$ cat src/rtl/mcmc_move_commit.sv
// ---------------------------------------------------------------------------
// mcmc_move_commit
//
// Commit stage of the probabilistic search datapath. Each accept/reject
// decision arrives with its proposed assignment and failed-constraint count;
// accepted moves are written into the current-assignment registers, which
// feed the next round's "before move" inputs. The stage bounds the search
// with an iteration counter, recognises a solved state (zero failed
// constraints) and can optionally remember the best assignment seen.
//
// Optional feature macro: MCMC_BEST_TRACKING_EN
//   defined   -> best_* are registers updated on strictly better accepted moves
//   undefined -> best_* simply mirror current_*
//
// Ports:
//   clk, reset          clock (rising edge), synchronous active-high reset
//   start               pulse: load init_* and max_iterations, begin a run
//   init_bool/int/failed  initial assignment and its failed-constraint count
//   max_iterations      move limit, 0 = unbounded
//   move_valid/ready    move handshake (ready only while running)
//   move_decision       1 = accept proposed move, 0 = reject
//   proposed_*          assignment and failed count after the move
//   current_*           committed assignment
//   best_*              best assignment seen
//   iteration_count     handshakes since start (saturating)
//   busy, done, solved  run status
// ---------------------------------------------------------------------------
module mcmc_move_commit #(
    parameter int NUM_BOOL   = 8,
    parameter int NUM_INT    = 4,
    parameter int INT_WIDTH  = 8,
    parameter int FAIL_WIDTH = 6,
    parameter int ITER_WIDTH = 16
) (
    input  logic                         clk,
    input  logic                         reset,
    input  logic                         start,
    input  logic [NUM_BOOL-1:0]          init_bool,
    input  logic [NUM_INT*INT_WIDTH-1:0] init_int,
    input  logic [FAIL_WIDTH-1:0]        init_failed,
    input  logic [ITER_WIDTH-1:0]        max_iterations,
    input  logic                         move_valid,
    output logic                         move_ready,
    input  logic                         move_decision,
    input  logic [NUM_BOOL-1:0]          proposed_bool,
    input  logic [NUM_INT*INT_WIDTH-1:0] proposed_int,
    input  logic [FAIL_WIDTH-1:0]        proposed_failed,
    output logic [NUM_BOOL-1:0]          current_bool,
    output logic [NUM_INT*INT_WIDTH-1:0] current_int,
    output logic [FAIL_WIDTH-1:0]        current_failed,
    output logic [NUM_BOOL-1:0]          best_bool,
    output logic [NUM_INT*INT_WIDTH-1:0] best_int,
    output logic [FAIL_WIDTH-1:0]        best_failed,
    output logic [ITER_WIDTH-1:0]        iteration_count,
    output logic                         busy,
    output logic                         done,
    output logic                         solved
);

    typedef enum logic [1:0] {
        IDLE = 2'd0,
        RUN  = 2'd1,
        DONE = 2'd2
    } state_t;

    state_t                  state;
    state_t                  state_next;
    logic [ITER_WIDTH-1:0]   max_iter_q;
    logic                    handshake;
    logic [FAIL_WIDTH-1:0]   commit_failed;
    logic [ITER_WIDTH-1:0]   iter_inc;
    logic                    limit_hit;

    assign handshake     = move_valid & move_ready;
    // A rejected move leaves the old count in place, so only an accepted
    // zero-fail proposal can solve the problem.
    assign commit_failed = move_decision ? proposed_failed : current_failed;
    assign iter_inc      = (&iteration_count) ? iteration_count
                                              : iteration_count + ITER_WIDTH'(1);
    assign limit_hit     = (max_iter_q != '0) && (iter_inc == max_iter_q);

    // State register
    always_ff @(posedge clk) begin
        if (reset) begin
            state <= IDLE;
        end else begin
            state <= state_next;
        end
    end

    // Next-state logic; start overrides everything, including a move
    // presented in the same cycle. Solved takes precedence over the limit.
    always_comb begin
        state_next = state;
        if (start) begin
            state_next = (init_failed == '0) ? DONE : RUN;
        end else if (state == RUN && handshake) begin
            if (commit_failed == '0) begin
                state_next = DONE;
            end else if (limit_hit) begin
                state_next = DONE;
            end
        end
    end

    // Output decode; derived purely from the state register
    always_comb begin
        busy       = 1'b0;
        done       = 1'b0;
        move_ready = 1'b0;
        case (state)
            RUN: begin
                busy       = 1'b1;
                move_ready = 1'b1;
            end
            DONE:    done = 1'b1;
            default: ;
        endcase
    end

    // Committed assignment, iteration counter, limit and solved flag
    always_ff @(posedge clk) begin
        if (reset) begin
            current_bool    <= '0;
            current_int     <= '0;
            current_failed  <= '0;
            iteration_count <= '0;
            max_iter_q      <= '0;
            solved          <= 1'b0;
        end else if (start) begin
            current_bool    <= init_bool;
            current_int     <= init_int;
            current_failed  <= init_failed;
            iteration_count <= '0;
            max_iter_q      <= max_iterations;
            solved          <= (init_failed == '0);
        end else if (handshake) begin
            iteration_count <= iter_inc;
            if (move_decision) begin
                current_bool   <= proposed_bool;
                current_int    <= proposed_int;
                current_failed <= proposed_failed;
            end
            if (commit_failed == '0) begin
                solved <= 1'b1;
            end
        end
    end

`ifdef MCMC_BEST_TRACKING_EN
    // Best-so-far registers; strict comparison so ties keep the older one
    always_ff @(posedge clk) begin
        if (reset) begin
            best_bool   <= '0;
            best_int    <= '0;
            best_failed <= '0;
        end else if (start) begin
            best_bool   <= init_bool;
            best_int    <= init_int;
            best_failed <= init_failed;
        end else if (handshake && move_decision && (proposed_failed < best_failed)) begin
            best_bool   <= proposed_bool;
            best_int    <= proposed_int;
            best_failed <= proposed_failed;
        end
    end
`else
    assign best_bool   = current_bool;
    assign best_int    = current_int;
    assign best_failed = current_failed;
`endif

endmodule
$ cat config.mk
export PLATFORM = ihp-sg13g2
export DESIGN_NAME = mcmc_move_commit
export DESIGN_NICKNAME = d
export VERILOG_FILES = /design/src/rtl/mcmc_move_commit.sv
export SDC_FILE = /design/constraint.sdc
export NUM_CORES = 1
export LEC_CHECK = 0
export BUFFER_PORTS_ARGS = -buffer_cell sg13g2_buf_2
export CORE_MARGIN = 18
export CORE_UTILIZATION = 55
export CTS_CLUSTER_SIZE = 5
export DETAILED_ROUTE_END_ITERATION = 10
export HOLD_SLACK_MARGIN = 0.05
export PLACE_DENSITY = 0.93
export SLEW_MARGIN = 20
export SYNTH_ARGS = -nofsm -noshare
export SYNTH_HDL_FRONTEND = slang
export SYNTH_SLANG_ARGS = --single-unit
$ cat constraint.sdc
create_clock -name clk -period 2.3 [get_ports clk]
set_input_delay 0.69 -clock clk [delete_from_list [all_inputs] [get_ports clk]]
set_output_delay 0.69 -clock clk [all_outputs]
set_load 0.03 [all_outputs]
# After elaboration in Yosys (flattened, before gate mapping)
# Cells that the tools add are included.
dict set report word_totals {
  output_inout_bits 112
  register_bits 81
  n_memories 0
  latchBits 0
  inputBits 113
  ramBits 0
  rom_bits 0
  wordCells 47
}
dict set report classes {
  bitwise_logic 1
  eq_ne 3
  shifts 0
  order_cmp 0
  n_reduce_logical 15
  n_addsub 1
  div 0
  n_mux 20
  n_mul 0
}
# op n
set ops {}
lappend ops {{$mux 32} 3}
lappend ops {{$mux 8} 3}
lappend ops {{$mux 6} 3}
lappend ops {{$add 16x1->16 const B} 1}
lappend ops {{$eq 16x16->1} 1}
lappend ops {{$mux 16} 1}
lappend ops {{$reduce_and 16->1} 1}
lappend ops {{$reduce_bool 16->1} 1}
lappend ops {{$logic_not 6->1} 2}
lappend ops {{$mux 2} 5}
lappend ops {{$reduce_bool 2->1} 4}
lappend ops {{$reduce_and 2->1} 3}
lappend ops {{$mux 1} 5}
lappend ops {{$reduce_bool 3->1} 1}
lappend ops {{$eq 2x1->1 const B} 1}
lappend ops {{$eq 2x2->1 const B} 1}
lappend ops {{$logic_and 1x1->1} 2}
lappend ops {{$reduce_or 2->1} 1}
lappend ops {{$and 1x1->1} 1}

# Longest topological paths before layout
# Gate-level depths: netlist of the first run.
dict set report depth {
  word_depth 8
  mapped_depth 11
  mapped_depth_nobuf 8
}

# Least setup slack after synthesis of the first run
# Ideal clock, no wire load.
dict set report synth_timing {
  path_kind {input -> register}
  start {in move_valid}
  end {reg current_bool[2] (netlist: best_bool[2])}
  t_required_ps 2178
  stages 10
  setup_slack_ps 721
  setup_time_ps 122
  arrival_time_ps 1457
  n_path_buf 4
  cell_sequence {and2_1 buf_2 and2_1 buf_2 buf_2 buf_4 nand2_1 a21oi_1 a21oi_1 nor2_1}
}
dict set report synth_between {
  elab_chain_cells 3
}
# item line_no
set synth_lines {}
lappend synth_lines {{start: declaration} 42} ;# input logic move_valid,
lappend synth_lines {{$and 1x1->1} 74} ;# assign handshake = move_valid & move_ready;
lappend synth_lines {{$reduce_bool 2->1 (no source line)} --}
lappend synth_lines {{$reduce_and 2->1 (no source line)} --}
lappend synth_lines {{end signal: assignment} 131} ;# current_bool <= init_bool;
lappend synth_lines {{end signal: assignment} 140} ;# current_bool <= proposed_bool;
lappend synth_lines {{end: declaration} 48} ;# output logic [NUM_BOOL-1:0] current_bool,
# No other way between the ends.
# A chain may end at the register's enable or synchronous reset.

# Worst setup path after layout of the first run
dict set report layout_timing {
  start {reg state[0]}
  end {reg current_failed[4] (netlist: best_failed[4])}
}
dict set report layout_between {
  elab_chain_cells 4
}
# item line_no
set layout_lines {}
lappend layout_lines {{start: declaration} 66} ;# state_t state;
lappend layout_lines {{start signal: assignment} 87} ;# state <= state_next;
lappend layout_lines {{$eq 2x1->1} 111} ;# case (state)
lappend layout_lines {{$mux 1} 111}
lappend layout_lines {{$and 1x1->1} 74}
lappend layout_lines {{$reduce_bool 2->1 (no source line)} --}
lappend layout_lines {{end signal: assignment} 133} ;# current_failed <= init_failed;
lappend layout_lines {{end signal: assignment} 142} ;# current_failed <= proposed_failed;
lappend layout_lines {{end: declaration} 50} ;# output logic [FAIL_WIDTH-1:0] current_failed,
# No other way between the ends.

==> results of run 1 <==
## per-layer routing
layer | GRT usage, % | vias to the layer above | wire length [um]
Metal1 | - | 2714 | -
Metal2 | 29.6 | 2319 | 12200
Metal3 | 16.8 | 162 | 9650
Metal4 | 0.556 | 6 | 1020
Metal5 | 0 | - | 23
## cell usage after synthesis, drive strengths merged
master	n	area, um2
a21oi	124	1120
buf	98	945
nand2	85	617
dfrbpq	81	3970
nor2	71	519
nand2b	49	445
and2	20	181
o21ai	16	145
nor3	15	136
and4	11	163
inv	11	59.9
nand3	11	99.8
xnor2	11	160
a22oi	8	86.8
and3	7	88.9
a21o	6	76.2
mux2	5	90.7
nor4	5	65.3
or2	5	45.4
nand4	4	43.5
xor2	4	58.1
nor2b	3	27.2
a221oi	2	29.0
nand3b	2	25.4
or4	1	14.5
tiehi	1	7.26
## through the flow
stage	hold slack [ns]	power, mW	setup WS (ns)	util [%]
after floorplan	0.283	2.29	0.721	-
after global placement	0.280	2.45	0.357	68.3
after detailed placement	0.286	2.46	0.303	68.3
after CTS	0.295	3.40	0.578	71.2
after global routing	0.316	3.51	0.414	71.2
final	0.287	3.39	0.569	71.2
## critical path, delay by kind of cell, from the launching register on
kind / cells / cell delay, ns
multiplexers: 1 / 0.20
flip-flops: 1 / 0.21
AO/OA/AOI/OAI: 1 / 0.08
AND/OR/NAND/NOR: 4 / 0.69
buffers and inverters: 2 / 0.43
## cells by family after synthesis
| group | count (synthesis) | share of synthesized area, % |
|---|---|---|
| AOI/OAI and AO/OA | 156 | 15.9 |
| DFF | 81 | 43.0 |
| other | 1 | 0.0787 |
| xor gates and xnor gates | 15 | 2.36 |
| and+or+nand+nor | 289 | 26.8 |
| buffers and inverters | 109 | 10.9 |
| muxes | 5 | 0.984 |
## registers in the layout, summed over array words and instances, names as in the netlist
| register | flops |
|---|---|
| max_iter_q | 16 |
| state | 2 |
| best_int | 32 |
| solved | 1 |
| iteration_count | 16 |
| best_failed | 6 |
| best_bool | 8 |
## power by group through the flow
stage	Combinational (mW)	Sequential (mW)	Clock, mW
finish	0.429	2.02	0.943
global route	0.466	2.02	1.02
CTS	0.426	2.02	0.958
detailed placement	0.423	2.04	0
global placement	0.413	2.03	0
floorplan	0.221	2.06	0
## layout by cell type, fill, tap and decap left out, types with 3 or more instances in the layout
| master | count |
|---|---|
| nor2_1 | 70 |
| a21oi_1 | 124 |
| a21o_1 | 6 |
| nor4_1 | 4 |
| nand2_1 | 85 |
| and3_1 | 7 |
| buf_8 | 16 |
| nor3_1 | 15 |
| mux2_1 | 5 |
| or2_1 | 5 |
| and2_1 | 20 |
| buf_2 | 224 |
| inv_1 | 26 |
| nand2b_1 | 49 |
| buf_1 | 62 |
| and4_1 | 9 |
| xnor2_1 | 11 |
| dfrbpq_1 | 81 |
| nand3_1 | 11 |
| nand4_1 | 4 |
| tiehi | 81 |
| a22oi_1 | 8 |
| nor2b_1 | 3 |
| xor2_1 | 4 |
| o21ai_1 | 16 |
## final timing paths
| path | endpoint | cells past startpoint |
|---|---|---|
| max | best_failed[4] | 8 |
| min | solved | 2 |
| max reg2reg | best_failed[4] | 8 |
| min reg2reg | solved | 2 |
## layout make-up
cell class / instances / area, um2 / share of cell area, %
Multi-Input combinational cell: 465 / 4240 / 35.9
Clock inverter: 15 / 81.6 / 0.691
Inverter: 11 / 59.9 / 0.507
Timing Repair Buffer: 286 / 2480 / 21.0
Tie cell: 81 / 588 / 4.98
Clock buffer: 17 / 392 / 3.32
Sequential cell: 81 / 3970 / 33.6
==> impl_metrics.py, run 1 <==
metrics = {
    "outcome": {
        "status": "finished, violations left",
        "violations": "fanout limit",
    },
    "worst_setup_path": {
        "arrival_ns": 1.95,
        "reg2reg_setup_slack_ns": 0.57,
        "cpMaxStageDelayCell": "and2_1",
        "cp.required_ns": 2.52,
        "startpoint_type": "register",
        "crit_start": "state[0]",
        "r2r-start": "state[0]",
        "cp-end-kind": "register",
        "critical_path.cell_chain": "nor2b_1, and2_1, and2_1, buf_1, buf_1, mux2_1, a21oi_1, nor2_1",
        "max_stage_delay_ns": 0.24,
        "path_max_fanout": 8,
        "crit_type": "reg2reg",
    },
    "global_route": {
        "grt-ovfl-total": 0,
        "track_usage_pct": 11.3,
        "grt_antenna_before_repair": 0,
        "grt_pass1_vias": 5114,
        "grt_pass1_wl_um": 34900,
        "grt_max_degree": 17,
    },
    "cells_and_area": {
        "fin_area_um2": 11800,
        "layout-area-overhead-vs-synth_pct": 28.1,
        "antenna_cells": 0,
        "finalNonFillerCells": 956,
        "fin_nets": 1056,
        "fillers": 834,
        "drive_gt1_share_pct": 25.6,
    },
    "power_and_ir_drop": {
        "pwr-share-clk_pct": 27.8,
        "comb_power_share_pct": 12.7,
        "power_frac_seq_pct": 59.5,
        "power.switching_mw": 0.692,
        "internal_power_mw": 2.70,
        "p_leak_nw": 362,
        "power_density_nw_per_um2": 287,
        "swShare_pct": 20.4,
        "ir_worst_vdd_mv": 4.21,
    },
    "detailed_routing": {
        "ant_nets": 0,
        "detail_route.first_pass.iterations": 7,
        "vias": 5201,
        "drc_errors": 0,
        "wl_per_cell_um": 23.9,
        "drtIter0Drc": 365,
        "viasPerCell": 5.44,
        "wirelength_um": 22800,
    },
    "worst_hold_path": {
        "hp-class": "reg2reg",
        "hold_start": "solved",
    },
    "cts": {
        "clk_path_buf_depth": 2,
        "postCtsSetupRepairBufs": 0,
        "cts_buffers": 17,
        "clock_latency_ns": 0.33,
        "clock-sinks": 81,
        "cts-root-buf": "buf_4",
        "clk_pin_slew_worst_paths_ns": 0.04,
        "post_cts_resized": 0,
        "cts_tree": "built",
        "htreeDepth": 4,
        "hold_buffers": 0,
    },
    "floorplanning": {
        "taps": 0,
        "die_area_um2": 27400,
        "start_util_pct": 55.6,
        "core_um2": 16600,
        "die_w_um": 165,
        "num_io_pins": 225,
        "die_y_um": 165,
        "row_count": 34,
    },
    "placement": {
        "dp_hpwl_um": 18700,
        "place_congestion": 0.637,
        "portBuffers": 224,
        "dp.cells": 924,
        "placed_area_um2": 11300,
    },
    "sta": {
        "hold_viol": 0,
        "fin_crit_sh_pct": 75.3,
        "min_period_ns": 1.73,
        "fmax_mhz": 578,
        "drv_fanout": 1,
        "slew_headroom_pct": 87.3,
        "rsz0062_at_grt": "false",
        "finalSetupViolCount": 0,
        "finClkSkew_ns": 0.00745,
        "worst_pin_slew_ns": 0.317,
        "finalMaxSlewViolations": 0,
        "finalSetupTns_ns": 0,
    },
    "synth": {
        "synth_area_um2": 9220,
        "yosysWarningCount": 1,
        "synth-seq-cells": 81,
        "ys_types": 33,
        "synth_cells": 656,
        "seq_area_frac_synth_pct": 43.0,
        "avgSynthCellArea_um2": 14.1,
    },
    "job": {
        "max-cap-violations": 0,
    },
}
(Power assumes the default switching activity.)
==> run 2, diff against run 1 <==
- ABC_AREA: default -> 1
- CORE_UTILIZATION: 55 -> 50
- PLACE_DENSITY: 0.93 -> 0.88
- clock period: 2.3 -> 1.6 ns (I/O delays scaled with it)
==> run 2 against run 1 <==
  * The run ends with fanout limit, setup timing unresolved
  * Sequential share of layout area shrank 0.47 points
  * Clock skew shrank 0.0025 ns
  * Die area grew 0.35%
  * Via count shrank 3.5%
  * Global-route usage shrank 0.90 points
  * Register-to-register slack lost 0.91 ns
  * Highest routed layer is now Metal4
==> impl_metrics.py, run 2 <==
metrics = {
    "cells_and_area": {
        "top_regs": "best_int (32), iteration_count (16), max_iter_q (16)",
        "layout-area-overhead-vs-synth_pct": 42.6,
        "largest_reg_flops": 32,
        "multi_input_area_um2": 3620,
        "antenna_cells": 0,
        "final_common_cell": "buf_2",
        "finalNonFillerCells": 973,
        "drive_gt1_share_pct": 32.1,
        "max_flop_register": "best_int",
        "fillers": 795,
        "most-common-layout-cells": "237 x buf_2, 119 x a21oi_1, 94 x buf_1",
        "fin_nets": 1073,
        "register_area_um2": 3980,
    },
    "worst_setup_path": {
        "cp-end-kind": "register",
        "startpoint_type": "register",
        "arrival_ns": 2.14,
        "reg2reg_setup_slack_ns": -0.34,
        "cpMaxStageDelayCell": "dfrbpq_2",
        "crit_cells": 21,
        "path_buf_inv": 3,
        "critical_path.cell_chain": "nand2_2, nor3_2, nand4_1, nor3_2, buf_1, nand3_1, nor2_2, buf_1, nand2_2, nand2_1, nand2_1, buf_1, nand3_1, nand2_1, nor2_1, nand2_1, nor2_2, nand2_2, nand2_2, nand2_2, a21oi_2",
        "r2r-start": "iteration_count[0]",
        "reg2reg_depth": 21,
        "path_max_fanout": 2,
        "crit_top_cell": "nand2_2",
        "r2r-end": "state[1]",
        "max_stage_delay_ns": 0.19,
        "crit_type": "reg2reg",
        "crit_family": "simple AND/OR/NAND/NOR gates",
        "cp.required_ns": 1.80,
    },
    "synth": {
        "yosysTopAreaCell": "dfrbpq_1",
        "ys.flop_type": "dfrbpq_1",
        "yosys.area_share.simple_pct": 16.2,
        "yosys-top-cells-count": "125 x a21oi_1, 84 x o21ai_1, 83 x buf_1",
        "ys_types": 23,
        "avgSynthCellArea_um2": 13.9,
        "yosysWarningCount": 1,
        "synth_compound_area_share_pct": 23.0,
        "synth_comb_area_leader": "compound AO/OA/AOI/OAI gates",
        "synthTopCellsByArea": "dfrbpq_1 47%, a21oi_1 13%, o21ai_1 9.0%",
        "synth_top_area_share_pct": 47.1,
        "synthXorXnorAreaFrac_pct": 1.55,
        "muxShareOfSynthArea_pct": 0.862,
        "yosysMostFrequentCell": "a21oi_1",
        "synth-seq-cells": 81,
        "synth_cells": 606,
        "seq_area_frac_synth_pct": 47.1,
        "synth_area_um2": 8420,
    },
    "detailed_routing": {
        "ant_nets": 0,
        "wl_per_cell_um": 22.6,
        "drc_errors": 0,
        "viasPerCell": 5.16,
        "detail_route.first_pass.iterations": 5,
        "vias": 5018,
        "wirelength_um": 22000,
        "drtIter0Drc": 329,
    },
    "global_route": {
        "track_usage_pct": 10.4,
        "grt_max_degree": 17,
        "grt_pass1_wl_um": 33200,
        "grt_pass1_vias": 5082,
        "grt-ovfl-total": 0,
        "grt_antenna_before_repair": 0,
    },
    "sta": {
        "min_period_ns": 1.94,
        "finClkSkew_ns": 0.00499,
        "drv_fanout": 1,
        "hold_viol": 0,
        "fmax_mhz": 516,
        "finalSetupViolCount": 2,
        "finalMaxSlewViolations": 0,
        "slew_headroom_pct": 90.1,
        "whs_ns": 0.317,
        "fin_crit_sh_pct": 121,
        "rsz0062_at_grt": "true",
        "worst_pin_slew_ns": 0.249,
        "fin_ws_ns": -0.337,
    },
    "job": {
        "max-cap-violations": 0,
    },
    "cts": {
        "cts_buffers": 17,
        "cts-root-buf": "buf_4",
        "htreeDepth": 4,
        "hold_buffers": 0,
        "cts_tree": "built",
        "clk_path_buf_depth": 2,
        "clock-sinks": 81,
        "clock_latency_ns": 0.33,
        "clk_pin_slew_worst_paths_ns": 0.03,
    },
    "placement": {
        "place_congestion": 0.640,
        "portBuffers": 224,
        "dp.cells": 921,
        "dp_slack_ns": -0.310,
        "dp_hpwl_um": 17600,
    },
    "floorplanning": {
        "taps": 0,
        "core_um2": 16600,
        "start_util_pct": 50.7,
        "row_count": 34,
        "die_w_um": 166,
        "num_io_pins": 225,
        "die_y_um": 166,
        "die_area_um2": 27500,
    },
    "worst_hold_path": {
        "hp-class": "reg2reg",
        "hold_start": "max_iter_q[12]",
        "min_to": "max_iter_q[12]",
        "hold-path-cell-count": 2,
    },
    "power_and_ir_drop": {
        "power_density_nw_per_um2": 421,
        "finalPower_mw": 5.06,
        "p_leak_nw": 370,
        "ir_worst_vdd_mv": 5.38,
    },
    "outcome": {
        "violations": "fanout limit, setup timing",
        "status": "finished, violations left",
    },
}
-- run 2: changes by cell type in the layout (fill, tap and decap cells not counted), sizes merged, moves of 16 or more --
cell,change
buf,+55
nand2,-16
nor2,-54
inv,+40
o21ai,+68
nor2b,+39
nand2b,-43
and2,-20
-- run 2: final cells by class --
class                   instances  share of cell area, %
repair buffers                341                   25.5
clock inverters                15                  0.680
flip-flops and latches         81                   33.1
clock buffers                  17                   3.26
tie cells                      81                   4.90
multi-input cells             387                   30.1
inverters                      51                   2.40
-- run 2: how the worst max path moves through the flow --
stage | start | end | slack, ns
finish | iteration_count[0] | state[1] | -0.34
global route | iteration_count[0] | state[1] | -0.50
CTS | iteration_count[0] | state[1] | -0.31
detailed placement | iteration_count[1] | state[1] | -0.31
global placement | iteration_count[1] | state[1] | -0.18
floorplan | iteration_count[0] | state[1] | -0.40
-- run 2: through the flow --
stage | TNS (ns) | utilization (%) | cell area, um2
after floorplan | -1.22 | - | 9020
after global placement | -0.319 | 67.5 | 11200
after detailed placement | -0.573 | 67.6 | 11200
after CTS | -0.566 | 71.6 | 11900
after global routing | -2.18 | 72.3 | 12000
final | -0.620 | 72.3 | 12000
-- run 2: power breakdown --
group	internal (mW)	total [mW]	switching [mW]
Combinational	0.304	0.778	0.474
Clock	0.781	1.34	0.554
Sequential	2.88	2.94	0.0608
Total	3.97	5.06	1.09
-- run 2: kinds of logic (layout without fill, tap and decap cells) --
kind of cell,after synthesis,count (layout)
muxes,4,4
DFF,81,81
and+or+nand+nor,162,162
AOI/OAI and AO/OA,212,212
buffers and inverters,137,424
xor gates and xnor gates,9,9
other,1,81
-- run 2: worst min-delay path, stage by stage (launching register included) --
cell and delay, ns:
dfrbpq_1 0.18, inv_1 0.05, a21oi_1 0.06
-- run 2: routing by layer --
layer   track usage [%]  routed length (um)  share of wire [%]  vias up
Metal5                0                   0                  0        -
Metal1                -                   -                  -     2671
Metal2             27.2               11800                 53     2186
Metal4            0.329                 976                4.4        0
Metal3             15.7                9260                 42      161
-- run 2: what timing repair did --
item | 4_1_cts | 5_1_grt
gates resized for setup | 10 | 29
cloned | 0 | 0
endpoints found under the setup margin | 4 | 17
setup buffers | 20 | 4
pin swaps | 18 | 9
==> run 3, diff against run 2 <==
- SETUP_SLACK_MARGIN: default -> 0.05
==> run 3 against run 2 <==
  * Sequential share of layout area about the same
  * Worst setup slack worse by 0.016 ns
  * Sequential power about the same
  * Clock power about the same
  * The flow still finishes with violations (fanout limit, setup timing)
  * Largest power group unchanged
  * Final cell count unchanged
  * Total power about the same
  * Critical path type unchanged
==> impl_metrics.py, run 3 (synthesized netlist as in run 2, its figures left out) <==
metrics = {
    "outcome": {
        "status": "finished, violations left",
        "violations": "fanout limit, setup timing",
    },
    "sta": {
        "drv_fanout": 1,
        "rsz0062_at_grt": "true",
        "min_period_ns": 1.95,
        "worst_pin_slew_ns": 0.249,
        "fin_ws_ns": -0.353,
        "finClkSkew_ns": 0.00499,
        "fmax_mhz": 512,
        "slew_headroom_pct": 90.1,
        "hold_viol": 0,
        "finalSetupTns_ns": -0.658,
        "finalMaxSlewViolations": 0,
        "fin_crit_sh_pct": 122,
        "finalSetupViolCount": 2,
    },
    "global_route": {
        "grt-ovfl-total": 0,
        "track_usage_pct": 10.5,
        "grt_max_degree": 17,
        "grt_pass1_wl_um": 33400,
        "grt_antenna_before_repair": 0,
        "grt_pass1_vias": 5109,
    },
    "floorplanning": {
        "die_w_um": 166,
        "start_util_pct": 50.7,
        "taps": 0,
        "num_io_pins": 225,
        "die_y_um": 166,
        "die_area_um2": 27500,
        "row_count": 34,
        "core_um2": 16600,
    },
    "worst_setup_path": {
        "crit_type": "reg2reg",
        "cp-end-kind": "register",
        "path_max_fanout": 2,
        "crit_top_cell": "buf_1",
        "r2r-start": "iteration_count[0]",
        "startpoint_type": "register",
        "r2r-end": "state[1]",
        "reg2reg_setup_slack_ns": -0.35,
        "arrival_ns": 2.15,
        "cpMaxStageDelayCell": "dfrbpq_2",
        "max_stage_delay_ns": 0.19,
        "reg2reg_depth": 23,
        "cp.required_ns": 1.80,
        "critical_path.cell_chain": "nand2_2, buf_1, buf_1, buf_1, buf_1, buf_1, buf_1, buf_1, buf_1, buf_1, buf_1, nor2_2, xnor2_1, buf_1, buf_1, nand3_1, nand2_1, nor2_1, nand2_1, nor2_2, nand2_2, nand3_1, a21oi_2",
    },
    "cts": {
        "cts_tree": "built",
        "clk_path_buf_depth": 2,
        "clock-sinks": 81,
        "clock_latency_ns": 0.33,
        "htreeDepth": 4,
        "cts_buffers": 17,
        "clk_pin_slew_worst_paths_ns": 0.03,
        "cts-root-buf": "buf_4",
    },
    "power_and_ir_drop": {
        "pwr-share-clk_pct": 26.4,
        "finalPower_mw": 5.06,
        "power_density_nw_per_um2": 421,
        "p_leak_nw": 370,
        "ir_worst_vdd_mv": 7.08,
        "comb_power_share_pct": 15.4,
        "power.switching_mw": 1.09,
        "internal_power_mw": 3.97,
        "swShare_pct": 21.6,
        "power_frac_seq_pct": 58.2,
    },
    "cells_and_area": {
        "fin_area_um2": 12000,
        "layout-area-overhead-vs-synth_pct": 42.7,
        "multi_input_area_um2": 3630,
        "final_common_cell": "buf_2",
        "antenna_cells": 0,
        "register_area_um2": 3980,
        "drive_gt1_share_pct": 32.3,
        "fin_nets": 1073,
        "max_flop_register": "best_int",
        "fillers": 798,
        "top_regs": "best_int (32), iteration_count (16), max_iter_q (16)",
        "most-common-layout-cells": "236 x buf_2, 117 x a21oi_1, 95 x buf_1",
        "largest_reg_flops": 32,
        "fin_util_pct": 72.4,
    },
    "detailed_routing": {
        "wl_metal3_um": 9190,
        "wl_per_cell_um": 22.6,
        "viasPerCell": 5.18,
        "drtIter0Drc": 304,
        "wirelength_um": 22000,
        "vias": 5039,
        "drc_errors": 0,
        "wl_metal2_um": 11800,
        "detail_route.first_pass.iterations": 4,
        "ant_nets": 0,
        "route.metal4.wl_um": 983,
    },
    "placement": {
        "place_congestion": 0.640,
        "dp_hpwl_um": 17600,
        "portBuffers": 224,
        "dp_slack_ns": -0.310,
        "placed_area_um2": 11200,
    },
    "worst_hold_path": {
        "hold_start": "max_iter_q[12]",
        "hp-class": "reg2reg",
        "min_to": "max_iter_q[12]",
        "hold-path-cell-count": 2,
    },
    "job": {
        "max-cap-violations": 0,
    },
}
run 3: critical path, delay by kind of cell (launching register included):
kind | cells | cell delay (ns)
flip-flops | 1 | 0.19
AND/OR/NAND/NOR | 9 | 0.50
buffers and inverters | 12 | 0.85
AO/OA/AOI/OAI | 1 | 0.09
XOR/XNOR | 1 | 0.18
run 3: stage by stage:
stage / std cells / hold WS (ns)
floorplan: 686 / 0.280
global placement: 919 / 0.299
detailed placement: 921 / 0.304
CTS: 972 / 0.318
global route: 973 / 0.333
finish: 973 / 0.317
run 3: cell type report:
type | instances | area share [%]
clock buffer | 17 | 3.26
clock inverter | 15 | 0.680
inverter | 51 | 2.42
multi-input combinational | 387 | 30.2
sequential | 81 | 33.1
tie | 81 | 4.89
timing repair buffer | 341 | 25.5
run 3: worst max path at each step:
stage	from	endpoint	slack [ns]	cells after the start
2_1_floorplan	iteration_count[0]	state[1]	-0.40	18
3_3_place_gp	iteration_count[1]	state[1]	-0.18	18
3_5_place_dp	iteration_count[1]	state[1]	-0.31	18
4_1_cts	iteration_count[0]	state[1]	-0.31	20
5_1_grt	iteration_count[0]	state[1]	-0.50	24
6_report	iteration_count[0]	state[1]	-0.35	23
run 3: power groups by stage:
stage	clock network, mW	registers, mW	logic, mW
CTS	1.36	2.94	0.769
finish	1.34	2.94	0.779
global route	1.46	2.95	0.844
detailed placement	0	2.97	0.759
floorplan	0	3.04	0.379
global placement	0	2.97	0.743
run 3: per-layer routing:
metal	track usage, %	share of wire (%)	up-vias
Metal5	0	0	-
Metal4	0.329	4.5	0
Metal3	15.8	42	185
Metal2	27.3	54	2186
Metal1	-	-	2668
run 3: repair_timing:
action | 4_1_cts | 5_1_grt
resized for setup | 19 | 22
endpoints found under the setup margin | 16 | 18
hold buffers | 0 | 0
setup buffers | 20 | 4
pin swaps | 18 | 9
